## config.mk

```make
export PLATFORM = asap7
export DESIGN_NAME = wb_dbg_master_flat
export DESIGN_NICKNAME = d
export VERILOG_FILES = /design/src/rtl/wb_dbg_master_pkg.sv /design/src/rtl/wb_dbg_master_if.sv /design/src/rtl/wb_dbg_resp_tx.sv /design/src/rtl/wb_dbg_master.sv /design/src/flat_wrapper.sv
export SDC_FILE = /design/constraint.sdc
export NUM_CORES = 1
export LEC_CHECK = 0
export BUFFER_PORTS_ARGS = -buffer_cell BUFx2_ASAP7_75t_R
export CAP_MARGIN = 5
export CORE_MARGIN = 0.5
export CORE_UTILIZATION = 51
export CORNER = TC
export DETAILED_ROUTE_END_ITERATION = 7
export GPL_ROUTABILITY_DRIVEN = 0
export PLACE_DENSITY = 0.78
export SLEW_MARGIN = 15
export SYNTH_ARGS = -nofsm -noshare
export SYNTH_HDL_FRONTEND = slang
export SYNTH_SLANG_ARGS = --single-unit
```

## constraint.sdc

```tcl
# times in ps, capacitances in fF
create_clock -name clk -period 304 [get_ports clk]
set_clock_uncertainty 15 [all_clocks]
set_input_delay 30.4 -clock clk [delete_from_list [all_inputs] [get_ports clk]]
set_output_delay 30.4 -clock clk [all_outputs]
set_load 1 [all_outputs]
```

## src/rtl/wb_dbg_master_pkg.sv

```systemverilog
// Shared definitions for the byte-stream Wishbone debug master:
// command/response codes and the FSM state encoding.
package wb_dbg_master_pkg;

   localparam logic [7:0] CMD_WRITE = 8'h01;
   localparam logic [7:0] CMD_READ  = 8'h02;

   localparam logic [7:0] RSP_OK  = 8'hA5;
   localparam logic [7:0] RSP_ERR = 8'hEE;

   typedef enum logic [2:0] {
      ST_IDLE,
      ST_ADDR,
      ST_DATA,
      ST_BUS,
      ST_RESP
   } state_t;

   // True for the two opcodes that start a command; everything else is noise.
   function automatic logic is_cmd(input logic [7:0] b);
      return (b == CMD_WRITE) || (b == CMD_READ);
   endfunction

endpackage

```

## src/rtl/wb_dbg_master_if.sv

```systemverilog
// Single-master Wishbone classic bus bundle; signal names keep the
// _o/_i suffixes as seen from the debug master.
interface wb_dbg_master_if;

   logic [31:0] wb_adr_o;
   logic [31:0] wb_dat_o;
   logic [31:0] wb_dat_i;
   logic [3:0]  wb_sel_o;
   logic        wb_we_o;
   logic        wb_cyc_o;
   logic        wb_stb_o;
   logic        wb_ack_i;
   logic        wb_err_i;
   logic        wb_rty_i;

   modport master (
      output wb_adr_o, wb_dat_o, wb_sel_o, wb_we_o, wb_cyc_o, wb_stb_o,
      input  wb_dat_i, wb_ack_i, wb_err_i, wb_rty_i
   );

   modport slave (
      input  wb_adr_o, wb_dat_o, wb_sel_o, wb_we_o, wb_cyc_o, wb_stb_o,
      output wb_dat_i, wb_ack_i, wb_err_i, wb_rty_i
   );

endinterface

```

## src/rtl/wb_dbg_resp_tx.sv

```systemverilog
// Response serialiser: takes 1 or 4 bytes (MSB first) and pushes them to
// the UART transmitter, never strobing while it is busy and never on two
// consecutive cycles so the transmitter always sees tx_busy rise in between.
module wb_dbg_resp_tx (
   input  logic        clk,
   input  logic        reset_n,
   input  logic        load,
   input  logic [31:0] load_data,
   input  logic [2:0]  load_count,
   input  logic        tx_busy,
   output logic [7:0]  tx_data,
   output logic        tx_wr,
   output logic        done
);

   logic [31:0] sh_q, sh_d;
   logic [2:0]  rem_q, rem_d;
   logic        wr_prev_q, wr_prev_d;

   // The strobe is decoded from the current tx_busy so it is never issued
   // into a transmitter that is already busy in that same cycle.
   assign tx_wr   = (rem_q != 3'd0) && !tx_busy && !wr_prev_q;
   assign tx_data = sh_q[31:24];
   assign done    = (rem_q == 3'd0);

   // Next-state for the shift register and remaining-byte count.
   always_comb begin
      sh_d      = sh_q;
      rem_d     = rem_q;
      wr_prev_d = tx_wr;
      if (load) begin
         sh_d  = load_data;
         rem_d = load_count;
      end else if (tx_wr) begin
         sh_d  = {sh_q[23:0], 8'h00};
         rem_d = rem_q - 3'd1;
      end
   end

   // State registers, cleared by the synchronous reset.
   always_ff @(posedge clk) begin
      if (!reset_n) begin
         sh_q      <= '0;
         rem_q     <= '0;
         wr_prev_q <= 1'b0;
      end else begin
         sh_q      <= sh_d;
         rem_q     <= rem_d;
         wr_prev_q <= wr_prev_d;
      end
   end

endmodule

```

## src/rtl/wb_dbg_master.sv

```systemverilog
// Host debug port: parses write/read commands from the UART byte stream,
// runs one Wishbone cycle per command and returns a status or data reply.
module wb_dbg_master
   import wb_dbg_master_pkg::*;
#(
   parameter int unsigned bus_timeout = 1024,
   parameter int unsigned rx_timeout  = 5000000
) (
   input  logic                   clk,
   input  logic                   reset_n,
   input  logic [7:0]             rx_data,
   input  logic                   rx_valid,
   output logic [7:0]             tx_data,
   output logic                   tx_wr,
   input  logic                   tx_busy,
   output logic                   busy,
   wb_dbg_master_if.master        wb
);

   localparam int RXW = (rx_timeout  > 1) ? $clog2(rx_timeout)  : 1;
   localparam int BSW = (bus_timeout > 1) ? $clog2(bus_timeout) : 1;
   localparam logic [RXW-1:0] RX_LAST  = RXW'(rx_timeout - 1);
   localparam logic [BSW-1:0] BUS_LAST = BSW'(bus_timeout - 1);

   state_t          state_q, state_d;
   logic            is_write_q, is_write_d;
   logic [1:0]      byte_cnt_q, byte_cnt_d;
   logic [31:0]     adr_q, adr_d;
   logic [31:0]     dat_q, dat_d;
   logic            cyc_q, cyc_d;
   logic            stb_q, stb_d;
   logic            we_q, we_d;
   logic            busy_q, busy_d;
   logic [RXW-1:0]  rx_cnt_q, rx_cnt_d;
   logic [BSW-1:0]  bus_cnt_q, bus_cnt_d;

   logic            rsp_load;
   logic [31:0]     rsp_data;
   logic [2:0]      rsp_count;
   logic            rsp_done;

   assign wb.wb_adr_o = adr_q;
   assign wb.wb_dat_o = dat_q;
   assign wb.wb_sel_o = 4'hF;
   assign wb.wb_we_o  = we_q;
   assign wb.wb_cyc_o = cyc_q;
   assign wb.wb_stb_o = stb_q;
   assign busy        = busy_q;

   // Command parser and Wishbone cycle control; bus outputs change only on
   // state transitions so they come straight from flops.
   always_comb begin
      state_d    = state_q;
      is_write_d = is_write_q;
      byte_cnt_d = byte_cnt_q;
      adr_d      = adr_q;
      dat_d      = dat_q;
      cyc_d      = cyc_q;
      stb_d      = stb_q;
      we_d       = we_q;
      rx_cnt_d   = rx_cnt_q;
      bus_cnt_d  = bus_cnt_q;
      rsp_load   = 1'b0;
      rsp_data   = '0;
      rsp_count  = '0;

      unique case (state_q)
         ST_IDLE: begin
            if (rx_valid && is_cmd(rx_data)) begin
               is_write_d = (rx_data == CMD_WRITE);
               byte_cnt_d = '0;
               rx_cnt_d   = '0;
               state_d    = ST_ADDR;
            end
         end
         ST_ADDR, ST_DATA: begin
            if (rx_valid) begin
               rx_cnt_d   = '0;
               byte_cnt_d = byte_cnt_q + 2'd1;
               if (state_q == ST_ADDR) begin
                  adr_d = {adr_q[23:0], rx_data};
               end else begin
                  dat_d = {dat_q[23:0], rx_data};
               end
               if (byte_cnt_q == 2'd3) begin
                  if ((state_q == ST_ADDR) && is_write_q) begin
                     state_d = ST_DATA;
                  end else begin
                     state_d   = ST_BUS;
                     cyc_d     = 1'b1;
                     stb_d     = 1'b1;
                     we_d      = is_write_q;
                     bus_cnt_d = '0;
                  end
               end
            end else if (rx_cnt_q == RX_LAST) begin
               state_d = ST_IDLE;
            end else begin
               rx_cnt_d = rx_cnt_q + RXW'(1);
            end
         end
         ST_BUS: begin
            if (wb.wb_ack_i || wb.wb_err_i || wb.wb_rty_i) begin
               cyc_d    = 1'b0;
               stb_d    = 1'b0;
               we_d     = 1'b0;
               state_d  = ST_RESP;
               rsp_load = 1'b1;
               if (wb.wb_err_i || wb.wb_rty_i) begin
                  rsp_data  = {RSP_ERR, 24'h0};
                  rsp_count = 3'd1;
               end else if (is_write_q) begin
                  rsp_data  = {RSP_OK, 24'h0};
                  rsp_count = 3'd1;
               end else begin
                  rsp_data  = wb.wb_dat_i;
                  rsp_count = 3'd4;
               end
            end else if (bus_cnt_q == BUS_LAST) begin
               cyc_d     = 1'b0;
               stb_d     = 1'b0;
               we_d      = 1'b0;
               state_d   = ST_RESP;
               rsp_load  = 1'b1;
               rsp_data  = {RSP_ERR, 24'h0};
               rsp_count = 3'd1;
            end else begin
               bus_cnt_d = bus_cnt_q + BSW'(1);
            end
         end
         ST_RESP: begin
            if (rsp_done) begin
               state_d = ST_IDLE;
            end
         end
         default: state_d = ST_IDLE;
      endcase

      busy_d = (state_d == ST_BUS) || (state_d == ST_RESP);
   end

   // Register bank for the parser/bus FSM.
   always_ff @(posedge clk) begin
      if (!reset_n) begin
         state_q    <= ST_IDLE;
         is_write_q <= 1'b0;
         byte_cnt_q <= '0;
         adr_q      <= '0;
         dat_q      <= '0;
         cyc_q      <= 1'b0;
         stb_q      <= 1'b0;
         we_q       <= 1'b0;
         busy_q     <= 1'b0;
         rx_cnt_q   <= '0;
         bus_cnt_q  <= '0;
      end else begin
         state_q    <= state_d;
         is_write_q <= is_write_d;
         byte_cnt_q <= byte_cnt_d;
         adr_q      <= adr_d;
         dat_q      <= dat_d;
         cyc_q      <= cyc_d;
         stb_q      <= stb_d;
         we_q       <= we_d;
         busy_q     <= busy_d;
         rx_cnt_q   <= rx_cnt_d;
         bus_cnt_q  <= bus_cnt_d;
      end
   end

   wb_dbg_resp_tx u_resp_tx (
      .clk        (clk),
      .reset_n    (reset_n),
      .load       (rsp_load),
      .load_data  (rsp_data),
      .load_count (rsp_count),
      .tx_busy    (tx_busy),
      .tx_data    (tx_data),
      .tx_wr      (tx_wr),
      .done       (rsp_done)
   );

endmodule

```

## src/flat_wrapper.sv

```systemverilog
// flat-port wrapper written by rule: the top's interface ports become plain ports
module wb_dbg_master_flat import wb_dbg_master_pkg::*;
#(
   parameter int unsigned bus_timeout = 1024,
   parameter int unsigned rx_timeout  = 5000000
)
  (clk, reset_n, rx_data, rx_valid, tx_data, tx_wr, tx_busy, busy, wb_wb_adr_o, wb_wb_dat_o, wb_wb_sel_o, wb_wb_we_o, wb_wb_cyc_o, wb_wb_stb_o, wb_wb_dat_i, wb_wb_ack_i, wb_wb_err_i, wb_wb_rty_i);
  wb_dbg_master_if wb_i ();
  input  logic clk;
  input  logic reset_n;
  input  logic [7:0] rx_data;
  input  logic rx_valid;
  output logic [7:0] tx_data;
  output logic tx_wr;
  input  logic tx_busy;
  output logic busy;
  output wire logic [$bits(wb_i.wb_adr_o)-1:0] wb_wb_adr_o;
  output wire logic [$bits(wb_i.wb_dat_o)-1:0] wb_wb_dat_o;
  output wire logic [$bits(wb_i.wb_sel_o)-1:0] wb_wb_sel_o;
  output wire logic [$bits(wb_i.wb_we_o)-1:0] wb_wb_we_o;
  output wire logic [$bits(wb_i.wb_cyc_o)-1:0] wb_wb_cyc_o;
  output wire logic [$bits(wb_i.wb_stb_o)-1:0] wb_wb_stb_o;
  input wire logic [$bits(wb_i.wb_dat_i)-1:0] wb_wb_dat_i;
  input wire logic [$bits(wb_i.wb_ack_i)-1:0] wb_wb_ack_i;
  input wire logic [$bits(wb_i.wb_err_i)-1:0] wb_wb_err_i;
  input wire logic [$bits(wb_i.wb_rty_i)-1:0] wb_wb_rty_i;
  assign wb_wb_adr_o = wb_i.wb_adr_o;
  assign wb_wb_dat_o = wb_i.wb_dat_o;
  assign wb_wb_sel_o = wb_i.wb_sel_o;
  assign wb_wb_we_o = wb_i.wb_we_o;
  assign wb_wb_cyc_o = wb_i.wb_cyc_o;
  assign wb_wb_stb_o = wb_i.wb_stb_o;
  assign wb_i.wb_dat_i = wb_wb_dat_i;
  assign wb_i.wb_ack_i = wb_wb_ack_i;
  assign wb_i.wb_err_i = wb_wb_err_i;
  assign wb_i.wb_rty_i = wb_wb_rty_i;
  wb_dbg_master #(.bus_timeout(bus_timeout), .rx_timeout(rx_timeout)) u_core (.clk(clk), .reset_n(reset_n), .rx_data(rx_data), .rx_valid(rx_valid), .tx_data(tx_data), .tx_wr(tx_wr), .tx_busy(tx_busy), .busy(busy), .wb(wb_i));
endmodule
```

==> metrics.md, run 1 <==
| Metric | Value |
|---|---|
| Power density of the placed cells | `9350 nW/um2` |
| Placement-stage cell area | `112 um2` |
| Floorplan core area | `185 um2` |
| Status | `complete, but fails checks` |
| Post-synthesis compound-gate area fraction | `0.249` |
| Routed Antenna Nets | `0` |
| FILL cells | `901` |
| Setup total negative slack | `-128 ps` |
| Non-filler cells in the finished layout | `1145` |
| First-pass detailed-route iteration total | `6` |
| Min Hold Slack | `1.71 ps` |
| Crit-path slowest cell | `OR5x1_ASAP7_75t_R` |
| Cell area after technology mapping | `97.0 um2` |
| Setup repair after global routing missed its margin | `yes` |
| Async set-or-reset flop fraction in the synthesized netlist | `0` |
| Total wire length after detailed routing | `1.98 mm` |
| Number of global-route vias before repair | `7028` |
| Register area share after synthesis | `0.427` |
| Area share of fa/ha/maj cells after synthesis | `0` |
| Number of buffer and inverter stages on the critical path | `1` |
| Final design utilization | `0.677` |
| Num CTS Buffers | `17` |
| Total power after layout | `1.17 mW` |
| Vias per cell | `6.80` |
| M4 wire len | `234 um` |
| Min Clock Period, post-route | `318 ps` |
| First-pass GRT wire length | `3.13 mm` |
| Die outline area | `219 um2` |
| Mean Syn Cell Area | `0.125 um2` |
| Peak per-stage delay on the critical path | `61 ps` |
| Hold Crit Class | `in2reg` |
| Worst Setup End Kind | `flop` |
| GRT Total Usage | `0.111` |
| Area share of the largest cell type after synthesis | `0.427` |
| Ratio of cells with drive above 1 in the final layout | `0.508` |
| Sink Count | `142` |
| Diodes inserted | `0` |
| Main flop type after synthesis | `DFFHQNx1_ASAP7_75t_R` |
| Maximum number of pins on one net before global-route repair | `78` |
| DIE WIDTH | `14.8 um` |
| Post-detail-place hpwl | `1.29 mm` |
| I/O pin cnt | `128` |
| Cells along the critical path | `OR3x1 -> OR2x2 -> OR5x1 -> BUFx3 -> AND3x1 -> AO21x1 -> OA211x2` |
| Number of buffers on the longest clock path | `2` |
| H-tree Lvls | `4` |
| Maximum operating frequency | `3150 MHz` |
| Detailed-routed wire length on M3 | `968 um` |
| Smallest setup slack after layout | `-13.7 ps` |
| Fraction of the cycle the final worst path needs | `1.04` |
| Dominant combinational cell family by area after synthesis | `compound AO/OA/AOI/OAI gates` |
| Worst-Skew Late Latency | `85 ps` |
| Xor and xnor area share after synthesis | `0.0116` |
| Max-Slew Margin vs Limit | `0.620` |
| Layout Cell Area excl Fill | `125 um2` |
| Top Family by Delay on Critical Path | `simple AND/OR/NAND/NOR gates` |
| Number of unique standard cell types used by synthesis | `33` |
| Gate count after technology mapping | `775` |
| Startpoint kind of the worst setup timing path | `flop` |
| Vertical extent of the die | `14.8 um` |
| Number of nets at the end of the flow | `1081` |
| Detailed Route Iter0 Violations | `221` |
| Worst EP arrival | `378 ps` |
| FF+latch count, synth | `142` |
| Leakage power figure | `142 nW` |
| Final Hold Vio Count | `0` |
| Effective utilization at floorplan | `0.524` |
| Worst-case vdd ir drop | `4260 uV` |
| Setup violations, final | `17` |
| Count of input and output buffers | `123` |
| Violations in the final reports | `setup timing` |
| Clock tree from TritonCTS | `built` |
| Top fanout value on the critical path | `6` |
| Slew @ Worst Pin | `122 ps` |
| Clock transition at the registers of the reported paths | `16 ps` |
| M2 routed wirelength after detailed routing | `725 um` |
| Warnings from Yosys | `1` |
| Congestion Overflow GR | `0` |
| Crit path required time | `365 ps` |
| Clock root cell | `BUFx4_ASAP7_75t_R` |
| Fin. max-slew vios | `0` |
| Area of the multi-input gates | `46.1 um2` |
| Number of max-cap violations | `0` |
| Placed Cells | `1011` |
| Seq. cell area | `41.4 um2` |
| Std cell rows | `50` |
| Simple-gate portion of the synthesized area | `0.204` |
| Crit Path Class | `reg2reg` |
| Synth top area cells | `DFFHQNx1_ASAP7_75t_R (43%), OA211x2_ASAP7_75t_R (12%), NAND2x1_ASAP7_75t_R (6.3%)` |
| Average wire length per cell after detail routing | `1.73 um` |
| Cell type with the largest total area after synthesis | `DFFHQNx1_ASAP7_75t_R` |
| Worst-case setup slack after placement | `-21.3 ps` |
| Area growth syn-to-layout | `29.2%` |
| Remaining routing DRC violations | `0` |
| Overall via count from detail_route | `7787` |
[sequential cells by signal (all words and copies together) (netlist names)]
register / count
u_core.bus_cnt_q: 10
u_core.u_resp_tx.rem_q: 3
u_core.is_write_q: 1
u_core.byte_cnt_q: 2
u_core.u_resp_tx.wr_prev_q: 1
u_core.rx_cnt_q: 23
u_core.busy: 1
u_core.wb.wb_dat_o: 32
u_core.wb.wb_adr_o: 32
u_core.state_q: 3
u_core.u_resp_tx.sh_q: 32
u_core.wb.wb_cyc_o: 1
u_core.wb.wb_we_o: 1
[layer usage]
metal	track usage	vias to the layer above	share of wire
M6	0	2	0
M2	0.259	4020	0.37
M1	-	3152	-
M7	0	-	0
M4	0.0290	79	0.12
M3	0.220	531	0.49
M5	0.0297	3	0.027
[report_power, final]
group          internal, mW  leakage (nW)  total [mW]  switching, mW
sequential            0.566          31.1       0.568        0.00248
combinational        0.0426           104      0.0770         0.0343
clock                 0.308          7.24       0.526          0.218
total                 0.916           142        1.17          0.255
[worst reg2reg max path: cells and delay by family (launching register included)]
family                 cells  stage delay (ps)
and+or+nand+nor            4              152
DFF                        1               54
AOI/OAI and AO/OA          2               54
buffers and inverters      1               35
[kinds of logic after synthesis]
kind of cell,Yosys count
other cells,1
flops,142
compound gates,215
buf+inv,195
xor+xnor,7
simple gates,215
[layout make-up]
class | count | area share
Clock inverter | 8 | 0.00524
Timing Repair Buffer | 292 | 0.189
Inverter | 136 | 0.0476
Clock buffer | 22 | 0.0348
Sequential cell | 142 | 0.331
Tie cell | 4 | 0.00140
Tap cell | 100 | 0.0233
Multi-Input combinational cell | 441 | 0.368
[final timing paths]
check	start	cells after the start	endpoint	slack (ps)
setup / recovery	u_core.rx_cnt_q[1]	7	u_core.rx_cnt_q[12]	-14
setup reg to reg	u_core.rx_cnt_q[1]	7	u_core.rx_cnt_q[12]	-14
hold reg to reg	u_core.bus_cnt_q[3]	1	u_core.bus_cnt_q[3]	38
hold / removal	wb_wb_dat_i[4]	5	u_core.u_resp_tx.sh_q[4]	2
[timing repair]
item | in CTS | in global routing
endpoints found under the setup margin | 27 | 42
hold buffers | 74 | 6
gates resized for setup | 2 | 6
pin swaps | 23 | 13
hold endpoints to repair | 51 | 6
cloned | 2 | 2
setup buffers | 12 | 10
[cell usage in the layout, fill, tap and decap left out, drive strengths merged]
cell type  netlist  final
AND3            21     21
AND2            31     32
AO33             2      2
BUF             59    314
NAND3            2      2
AND4            12     12
XOR2             5      5
DFFHQN         142    142
AOI211           3      3
TIEHI            1      4
AND5             2      2
OR4             16     16
OR2             24     24
OA211           98     98
NAND2           70     70
NOR2             9      9
AO32            17     17
OR5              5      5
AO22             1      1
OR3             20     20
OA31             2      2
OA21            36     39
INV            136    144
NOR3             3      3
AOI22            1      1
AOI21            5      5
XNOR2            2      2
AO21            34     34
OAI21           11     11
AO221            5      5
[cell usage after synthesis, types with 16 or more instances]
cell                  count
DFFHQNx1_ASAP7_75t_R    142
AND2x2_ASAP7_75t_R       31
NAND2x1_ASAP7_75t_R      70
OA21x2_ASAP7_75t_R       36
OA211x2_ASAP7_75t_R      98
INVx1_ASAP7_75t_R       136
BUFx2_ASAP7_75t_R        56
AND3x1_ASAP7_75t_R       21
OR2x2_ASAP7_75t_R        24
AO21x1_ASAP7_75t_R       34
OR3x1_ASAP7_75t_R        20
AO32x1_ASAP7_75t_R       17
OR4x1_ASAP7_75t_R        16
Note: power is estimated with default switching activity, not from simulation.
==> run 2, diff against run 1 <==
==> constraint.sdc (replaced) <==
# times in ps, capacitances in fF
create_clock -name clk -period 304 [get_ports clk]
set_clock_uncertainty 15 [all_clocks]
set_input_delay 60.8 -clock clk [delete_from_list [all_inputs] [get_ports clk]]
set_output_delay 60.8 -clock clk [all_outputs]
set_load 1 [all_outputs]
==> metrics.md, run 2 (same netlist as run 1, synthesis figures left out) <==
| Metric | Value |
|---|---|
| Comb pwr share | `0.054 (was 0.066)` |
| Ratio of cells with drive above 1 in the final layout | `0.490 (was 0.508)` |
| Routing layer with the top usage in global route | `M2 (unchanged)` |
| Worst R2R End | `u_core.state_q[1] (was u_core.rx_cnt_q[12])` |
| First-pass detailed-route iteration total | `4 (was 6)` |
| First-pass GRT wire length | `3.03 mm (was 3.13 mm)` |
| Setup violations, final | `19 (was 17)` |
| Worst Setup EP | `u_core.state_q[1] (was u_core.rx_cnt_q[12])` |
| Vias per cell | `6.78 (was 6.80)` |
| Diodes inserted | `0 (unchanged)` |
| Area growth syn-to-layout | `27.3% (was 29.2%)` |
| Congestion Overflow GR | `0 (unchanged)` |
| Sink Count | `142 (unchanged)` |
| Count of input and output buffers | `123 (unchanged)` |
| Floorplan core area | `185 um2 (unchanged)` |
| Source of the worst hold timing path | `rx_data[5] (was wb_wb_dat_i[4])` |
| FILL cells | `942 (was 901)` |
| Clock transition at the registers of the reported paths | `17 ps (was 16 ps)` |
| Highest-count cells in the layout ignoring fill and taps | `DFFHQNx1_ASAP7_75t_R (142), INVx1_ASAP7_75t_R (135), BUFx2_ASAP7_75t_R (135), BUFx3_ASAP7_75t_R (101), OA211x2_ASAP7_75t_R (98) (was BUFx2_ASAP7_75t_R (205), DFFHQNx1_ASAP7_75t_R (142), INVx1_ASAP7_75t_R (135), OA211x2_ASAP7_75t_R (98), BUFx3_ASAP7_75t_R (82))` |
| Worst-case setup slack after placement | `-8.84 ps (was -21.3 ps)` |
| Worst Setup End Kind | `flop (unchanged)` |
| Final design utilization | `0.667 (was 0.677)` |
| Crit Path Class | `reg2reg (unchanged)` |
| Power density of the placed cells | `9870 nW/um2 (was 9350 nW/um2)` |
| Worst-Skew Late Latency | `84 ps (was 85 ps)` |
| Switching portion of total power | `0.210 (was 0.218)` |
| Overall via count from detail_route | `7491 (was 7787)` |
| Internal reg-to-reg setup slack | `-18 ps (was -14 ps)` |
| Grt M3 use | `0.209 (was 0.220)` |
| M4 GRT Util | `0.0281 (was 0.0290)` |
| Min Clock Period, post-route | `322 ps (was 318 ps)` |
| Placement-stage cell area | `113 um2 (was 112 um2)` |
| Slew @ Worst Pin | `84.8 ps (was 122 ps)` |
| Most common cell after layout, fill and taps aside | `DFFHQNx1_ASAP7_75t_R (was BUFx2_ASAP7_75t_R)` |
| Effective utilization at floorplan | `0.524 (unchanged)` |
| Average wire length per cell after detail routing | `1.74 um (was 1.73 um)` |
| Worst-case vdd ir drop | `3650 uV (was 4260 uV)` |
| Status | `complete, but fails checks (unchanged)` |
| Worst EP arrival | `384 ps (was 378 ps)` |
| Num CTS Buffers | `17 (unchanged)` |
| Smallest setup slack after layout | `-17.7 ps (was -13.7 ps)` |
| Setup repair after global routing missed its margin | `yes (unchanged)` |
| I/O pin cnt | `128 (unchanged)` |
| Total wire length after detailed routing | `1.92 mm (was 1.98 mm)` |
| Worst hold path cell count | `3 (was 5)` |
| Vertical extent of the die | `14.8 um (unchanged)` |
| Relative contribution of sequential cells to total power | `0.466 (was 0.485)` |
| Violations in the final reports | `setup timing (unchanged)` |
| Maximum operating frequency | `3110 MHz (was 3150 MHz)` |
| Leakage power figure | `143 nW (was 142 nW)` |
| Non-filler cells in the finished layout | `1105 (was 1145)` |
| Remaining routing DRC violations | `0 (unchanged)` |
| Startpoint kind of the worst setup timing path | `flop (unchanged)` |
| Clock group share of total power | `0.480 (was 0.449)` |
| Min Hold Slack | `12.9 ps (was 1.71 ps)` |
| Max-Slew Margin vs Limit | `0.735 (was 0.620)` |
| Fin. max-slew vios | `0 (unchanged)` |
| Std cell rows | `50 (unchanged)` |
| Die outline area | `219 um2 (unchanged)` |
| Top fanout value on the critical path | `6 (unchanged)` |
| Power spent charging and discharging nets | `0.256 mW (was 0.255 mW)` |
| Number of global-route vias before repair | `6824 (was 7028)` |
| Layout Cell Area excl Fill | `123 um2 (was 125 um2)` |
| Hold Crit Class | `in2reg (unchanged)` |
| Maximum number of pins on one net before global-route repair | `48 (was 78)` |
| Setup total negative slack | `-185 ps (was -128 ps)` |
| Critical register-to-register path startpoint | `u_core.rx_cnt_q[1] (unchanged)` |
| Total power after layout | `1.22 mW (was 1.17 mW)` |
| DIE WIDTH | `14.8 um (unchanged)` |
| Clock tree from TritonCTS | `built (unchanged)` |
| Crit path required time | `367 ps (was 365 ps)` |
| Placed Cells | `1032 (was 1011)` |
| Clock root cell | `BUFx4_ASAP7_75t_R (unchanged)` |
| Fraction of the cycle the final worst path needs | `1.06 (was 1.04)` |
| M2 track demand over resource | `0.252 (was 0.259)` |
| Number of max-cap violations | `0 (unchanged)` |
| Detailed Route Iter0 Violations | `196 (was 221)` |
| H-tree Lvls | `4 (unchanged)` |
| Internal power summed over all cells | `0.963 mW (was 0.916 mW)` |
| Final Hold Vio Count | `0 (unchanged)` |
| GRT Total Usage | `0.107 (was 0.111)` |
| Routed Antenna Nets | `0 (unchanged)` |
| Number of buffers on the longest clock path | `2 (unchanged)` |
| Register-to-Register Path Depth | `7 (unchanged)` |
| Post-detail-place hpwl | `1.38 mm (was 1.29 mm)` |
| Number of nets at the end of the flow | `1040 (was 1081)` |
| Start point of the critical path | `u_core.rx_cnt_q[1] (unchanged)` |
==> run 2: cell types whose count changed in the layout (fill, tap and decap cells not counted), moves of 3 or more <==
cell,change
BUFx6f_ASAP7_75t_R,+15
INVx3_ASAP7_75t_R,-4
BUFx3_ASAP7_75t_R,+19
BUFx2_ASAP7_75t_R,-70
OA21x2_ASAP7_75t_R,-3
BUFx4f_ASAP7_75t_R,+4
==> run 2: worst min-delay path by stage <==
stage                                 end
floorplan             u_core.bus_cnt_q[3]
global placement      u_core.bus_cnt_q[3]
detailed placement    u_core.bus_cnt_q[3]
CTS                 u_core.wb.wb_dat_o[5]
global route        u_core.wb.wb_dat_o[4]
finish              u_core.wb.wb_dat_o[5]
==> run 2: what timing repair did <==
action | in CTS | in global routing
gates resized for setup | 4 | 9
endpoints found under the hold margin | 18 | 0
setup endpoints to repair | 21 | 36
setup buffers | 8 | 19
pin swaps | 6 | 20
hold buffers | 12 | 0
gates cloned | 0 | 4
==> run 2: cell type report <==
class / instances / area (um2) / area share
Clock buffer: 27 / 5.31 / 0.0430
Inverter: 136 / 5.96 / 0.0483
Timing Repair Buffer: 253 / 21.2 / 0.172
Tap cell: 100 / 2.92 / 0.0236
Clock inverter: 4 / 0.583 / 0.00472
Multi-Input combinational cell: 439 / 45.9 / 0.372
Sequential cell: 142 / 41.4 / 0.335
Tie cell: 4 / 0.175 / 0.00142
==> run 2: power groups by stage <==
stage	Sequential [mW]	Combinational [mW]	Clock [mW]
6_report	0.568	0.0661	0.585
5_1_grt	0.568	0.0689	0.605
2_1_floorplan	0.586	0.0415	0
4_1_cts	0.569	0.0651	0.588
3_3_place_gp	0.586	0.0601	0
3_5_place_dp	0.586	0.0605	0
==> run 2: worst max-delay path, cell delays in order, from the launching register on <==
cell	delay, ps
DFFHQNx1_ASAP7_75t_R	54
OR3x1_ASAP7_75t_R	41
OR2x2_ASAP7_75t_R	33
OR5x1_ASAP7_75t_R	60
BUFx3_ASAP7_75t_R	33
BUFx3_ASAP7_75t_R	21
OA211x2_ASAP7_75t_R	31
OA21x2_ASAP7_75t_R	24
==> run 2: per-layer routing <==
metal	routed length [um]	vias up
M5	56	0
M7	0	-
M6	0	0
M1	-	3066
M4	204	79
M2	742	3917
M3	915	429
==> run 3, diff against run 2 <==
CORE_ASPECT_RATIO = 1.1   (was unset)
==> metrics.md, run 3 (same netlist as run 1, synthesis figures left out) <==
| Metric | Value |
|---|---|
| Highest-count cells in the layout ignoring fill and taps | `DFFHQNx1_ASAP7_75t_R (142), BUFx2_ASAP7_75t_R (135), INVx1_ASAP7_75t_R (134), BUFx3_ASAP7_75t_R (104), OA211x2_ASAP7_75t_R (98) (was DFFHQNx1_ASAP7_75t_R (142), INVx1_ASAP7_75t_R (135), BUFx2_ASAP7_75t_R (135), BUFx3_ASAP7_75t_R (101), OA211x2_ASAP7_75t_R (98))` |
| Placement-stage cell area | `114 um2 (was 113 um2)` |
| Source of the worst hold timing path | `reset_n (was rx_data[5])` |
| Status | `complete, but fails checks (unchanged)` |
| Clock root cell | `BUFx4_ASAP7_75t_R (unchanged)` |
| Vertical extent of the die | `15.5 um (was 14.8 um)` |
| Maximum operating frequency | `3140 MHz (was 3110 MHz)` |
| Worst EP arrival | `378 ps (was 384 ps)` |
| Critical path depth in cells | `7 (unchanged)` |
| Cells along the critical path | `INVx1 -> OR4x1 -> OR5x1 -> AND2x6 -> BUFx6f -> AO21x1 -> OA211x2 (was OR3x1 -> OR2x2 -> OR5x1 -> BUFx3 -> BUFx3 -> OA211x2 -> OA21x2)` |
| Min Clock Period, post-route | `319 ps (was 322 ps)` |
| Number of buffers on the longest clock path | `2 (unchanged)` |
| Num CTS Buffers | `17 (unchanged)` |
| Maximum number of pins on one net before global-route repair | `48 (unchanged)` |
| Max-Slew Margin vs Limit | `0.757 (was 0.735)` |
| Number of buffer and inverter stages on the critical path | `2 (unchanged)` |
| Worst-case vdd ir drop | `5010 uV (was 3650 uV)` |
| Layout Cell Area excl Fill | `125 um2 (was 123 um2)` |
| Clock transition at the registers of the reported paths | `16 ps (was 17 ps)` |
| Std cell rows | `53 (was 50)` |
| Fin. max-slew vios | `0 (unchanged)` |
| Worst hold path cell count | `2 (was 3)` |
| Remaining routing DRC violations | `0 (unchanged)` |
| Crit Path Class | `reg2reg (unchanged)` |
| Register-to-Register Path Depth | `7 (unchanged)` |
| Effective utilization at floorplan | `0.519 (was 0.524)` |
| Fraction of the cycle the final worst path needs | `1.05 (was 1.06)` |
| Overall via count from detail_route | `7619 (was 7491)` |
| Worst-case setup slack after placement | `-20.6 ps (was -8.84 ps)` |
| Worst min-delay path endpoint | `u_core.rx_cnt_q[16] (was u_core.wb.wb_dat_o[5])` |
| Start point of the critical path | `u_core.rx_cnt_q[6] (was u_core.rx_cnt_q[1])` |
| Number of nets at the end of the flow | `1046 (was 1040)` |
| Top Family by Delay on Critical Path | `simple AND/OR/NAND/NOR gates (unchanged)` |
| Top fanout value on the critical path | `5 (was 6)` |
| Internal reg-to-reg setup slack | `-15 ps (was -18 ps)` |
| Number of global-route vias before repair | `6993 (was 6824)` |
| Detailed Route Iter0 Violations | `269 (was 196)` |
| Most common cell after layout, fill and taps aside | `DFFHQNx1_ASAP7_75t_R (unchanged)` |
| Clock tree from TritonCTS | `built (unchanged)` |
| Die outline area | `219 um2 (about the same)` |
| Ratio of cells with drive above 1 in the final layout | `0.498 (was 0.490)` |
| Min Hold Slack | `6.40 ps (was 12.9 ps)` |
| Peak per-stage delay on the critical path | `65 ps (was 60 ps)` |
| Area growth syn-to-layout | `28.8% (was 27.3%)` |
| Worst-Skew Late Latency | `86 ps (was 84 ps)` |
| DIE WIDTH | `14.1 um (was 14.8 um)` |
| Worst R2R End | `u_core.rx_cnt_q[12] (was u_core.state_q[1])` |
| Congestion Overflow GR | `0 (unchanged)` |
| GRT Total Usage | `0.109 (was 0.107)` |
| Post-detail-place hpwl | `1.36 mm (was 1.38 mm)` |
| Diodes inserted | `0 (unchanged)` |
| I/O pin cnt | `128 (unchanged)` |
| Slew @ Worst Pin | `77.7 ps (was 84.8 ps)` |
| H-tree Lvls | `4 (unchanged)` |
| First-pass detailed-route iteration total | `4 (unchanged)` |
| Smallest setup slack after layout | `-14.7 ps (was -17.7 ps)` |
| Power density of the placed cells | `9700 nW/um2 (was 9870 nW/um2)` |
| Hold Crit Class | `in2reg (unchanged)` |
| Routed Antenna Nets | `0 (unchanged)` |
| Floorplan core area | `187 um2 (was 185 um2)` |
| Worst Setup End Kind | `flop (unchanged)` |
| Count of input and output buffers | `123 (unchanged)` |
| Crit path required time | `363 ps (was 367 ps)` |
| Critical register-to-register path startpoint | `u_core.rx_cnt_q[6] (was u_core.rx_cnt_q[1])` |
| Sink Count | `142 (unchanged)` |
| Violations in the final reports | `setup timing (unchanged)` |
| Setup violations, final | `18 (was 19)` |
| Setup repair after global routing missed its margin | `yes (unchanged)` |
| Average wire length per cell after detail routing | `1.77 um (was 1.74 um)` |
| Vias per cell | `6.81 (was 6.78)` |
| First-pass GRT wire length | `3.13 mm (was 3.03 mm)` |
| Final design utilization | `0.668 (was 0.667)` |
| Final Hold Vio Count | `0 (unchanged)` |
| Total wire length after detailed routing | `1.98 mm (was 1.92 mm)` |
| Startpoint kind of the worst setup timing path | `flop (unchanged)` |
| Crit-path slowest cell | `DFFHQNx1_ASAP7_75t_R (was OR5x1_ASAP7_75t_R)` |
| Leakage power figure | `145 nW (was 143 nW)` |
| Number of max-cap violations | `0 (unchanged)` |
run 3: cell types whose count changed in the layout (fill, tap and decap cells not counted), sizes merged:
cell,before,now
AND2,33,31
BUF,280,283
CKINVDC,1,3
INV,139,140
OA21,36,39
run 3: cell type report:
class                      instances  area, um2
inverter                         136       5.98
timing repair buffer             258       21.9
multi-input combinational        440       46.1
sequential                       142       41.4
clock buffer                      25       4.88
clock inverter                     7       1.33
tap                              106       3.09
tie                                4      0.175
fill                             964       62.1
run 3: how the worst max path moves through the flow:
| stage | end |
|---|---|
| floorplan | u_core.rx_cnt_q[19] |
| global placement | u_core.rx_cnt_q[16] |
| detailed placement | u_core.rx_cnt_q[16] |
| CTS | u_core.rx_cnt_q[14] |
| global route | u_core.rx_cnt_q[14] |
| finish | u_core.rx_cnt_q[12] |
run 3: per-layer routing:
layer  track usage  share of wire  wire length [um]
M2           0.253           0.37               741
M3           0.216           0.48               950
M4          0.0338           0.12               228
M5          0.0308          0.030                60
M6               0              0                 0
M7               0              0                 0
run 3: through the flow:
| stage | std cells | TNS (ps) | power (mW) |
|---|---|---|---|
| after global routing | 1118 | -234 | 1.23 |
| final | 1118 | -158 | 1.21 |
| after global placement | 1041 | -185 | 0.647 |
| after CTS | 1103 | -136 | 1.21 |
| after floorplan | 778 | -91.3 | 0.627 |
| after detailed placement | 1041 | -225 | 0.647 |
run 3: where the power goes:
part | total (mW) | internal [mW] | leakage, nW | switching, mW
sequential | 0.568 | 0.565 | 31.1 | 0.00253
combinational | 0.0672 | 0.0357 | 106 | 0.0315
clock | 0.576 | 0.343 | 8.11 | 0.232
total | 1.21 | 0.944 | 145 | 0.266
run 3: repair_timing:
action                     4_1_cts  5_1_grt
gates cloned                     2        2
hold buffers                    11        0
setup endpoints to repair       36       51
pin swaps                       25       22
hold endpoints to repair        14        0
resized for setup               12       13
setup buffers                   18       13
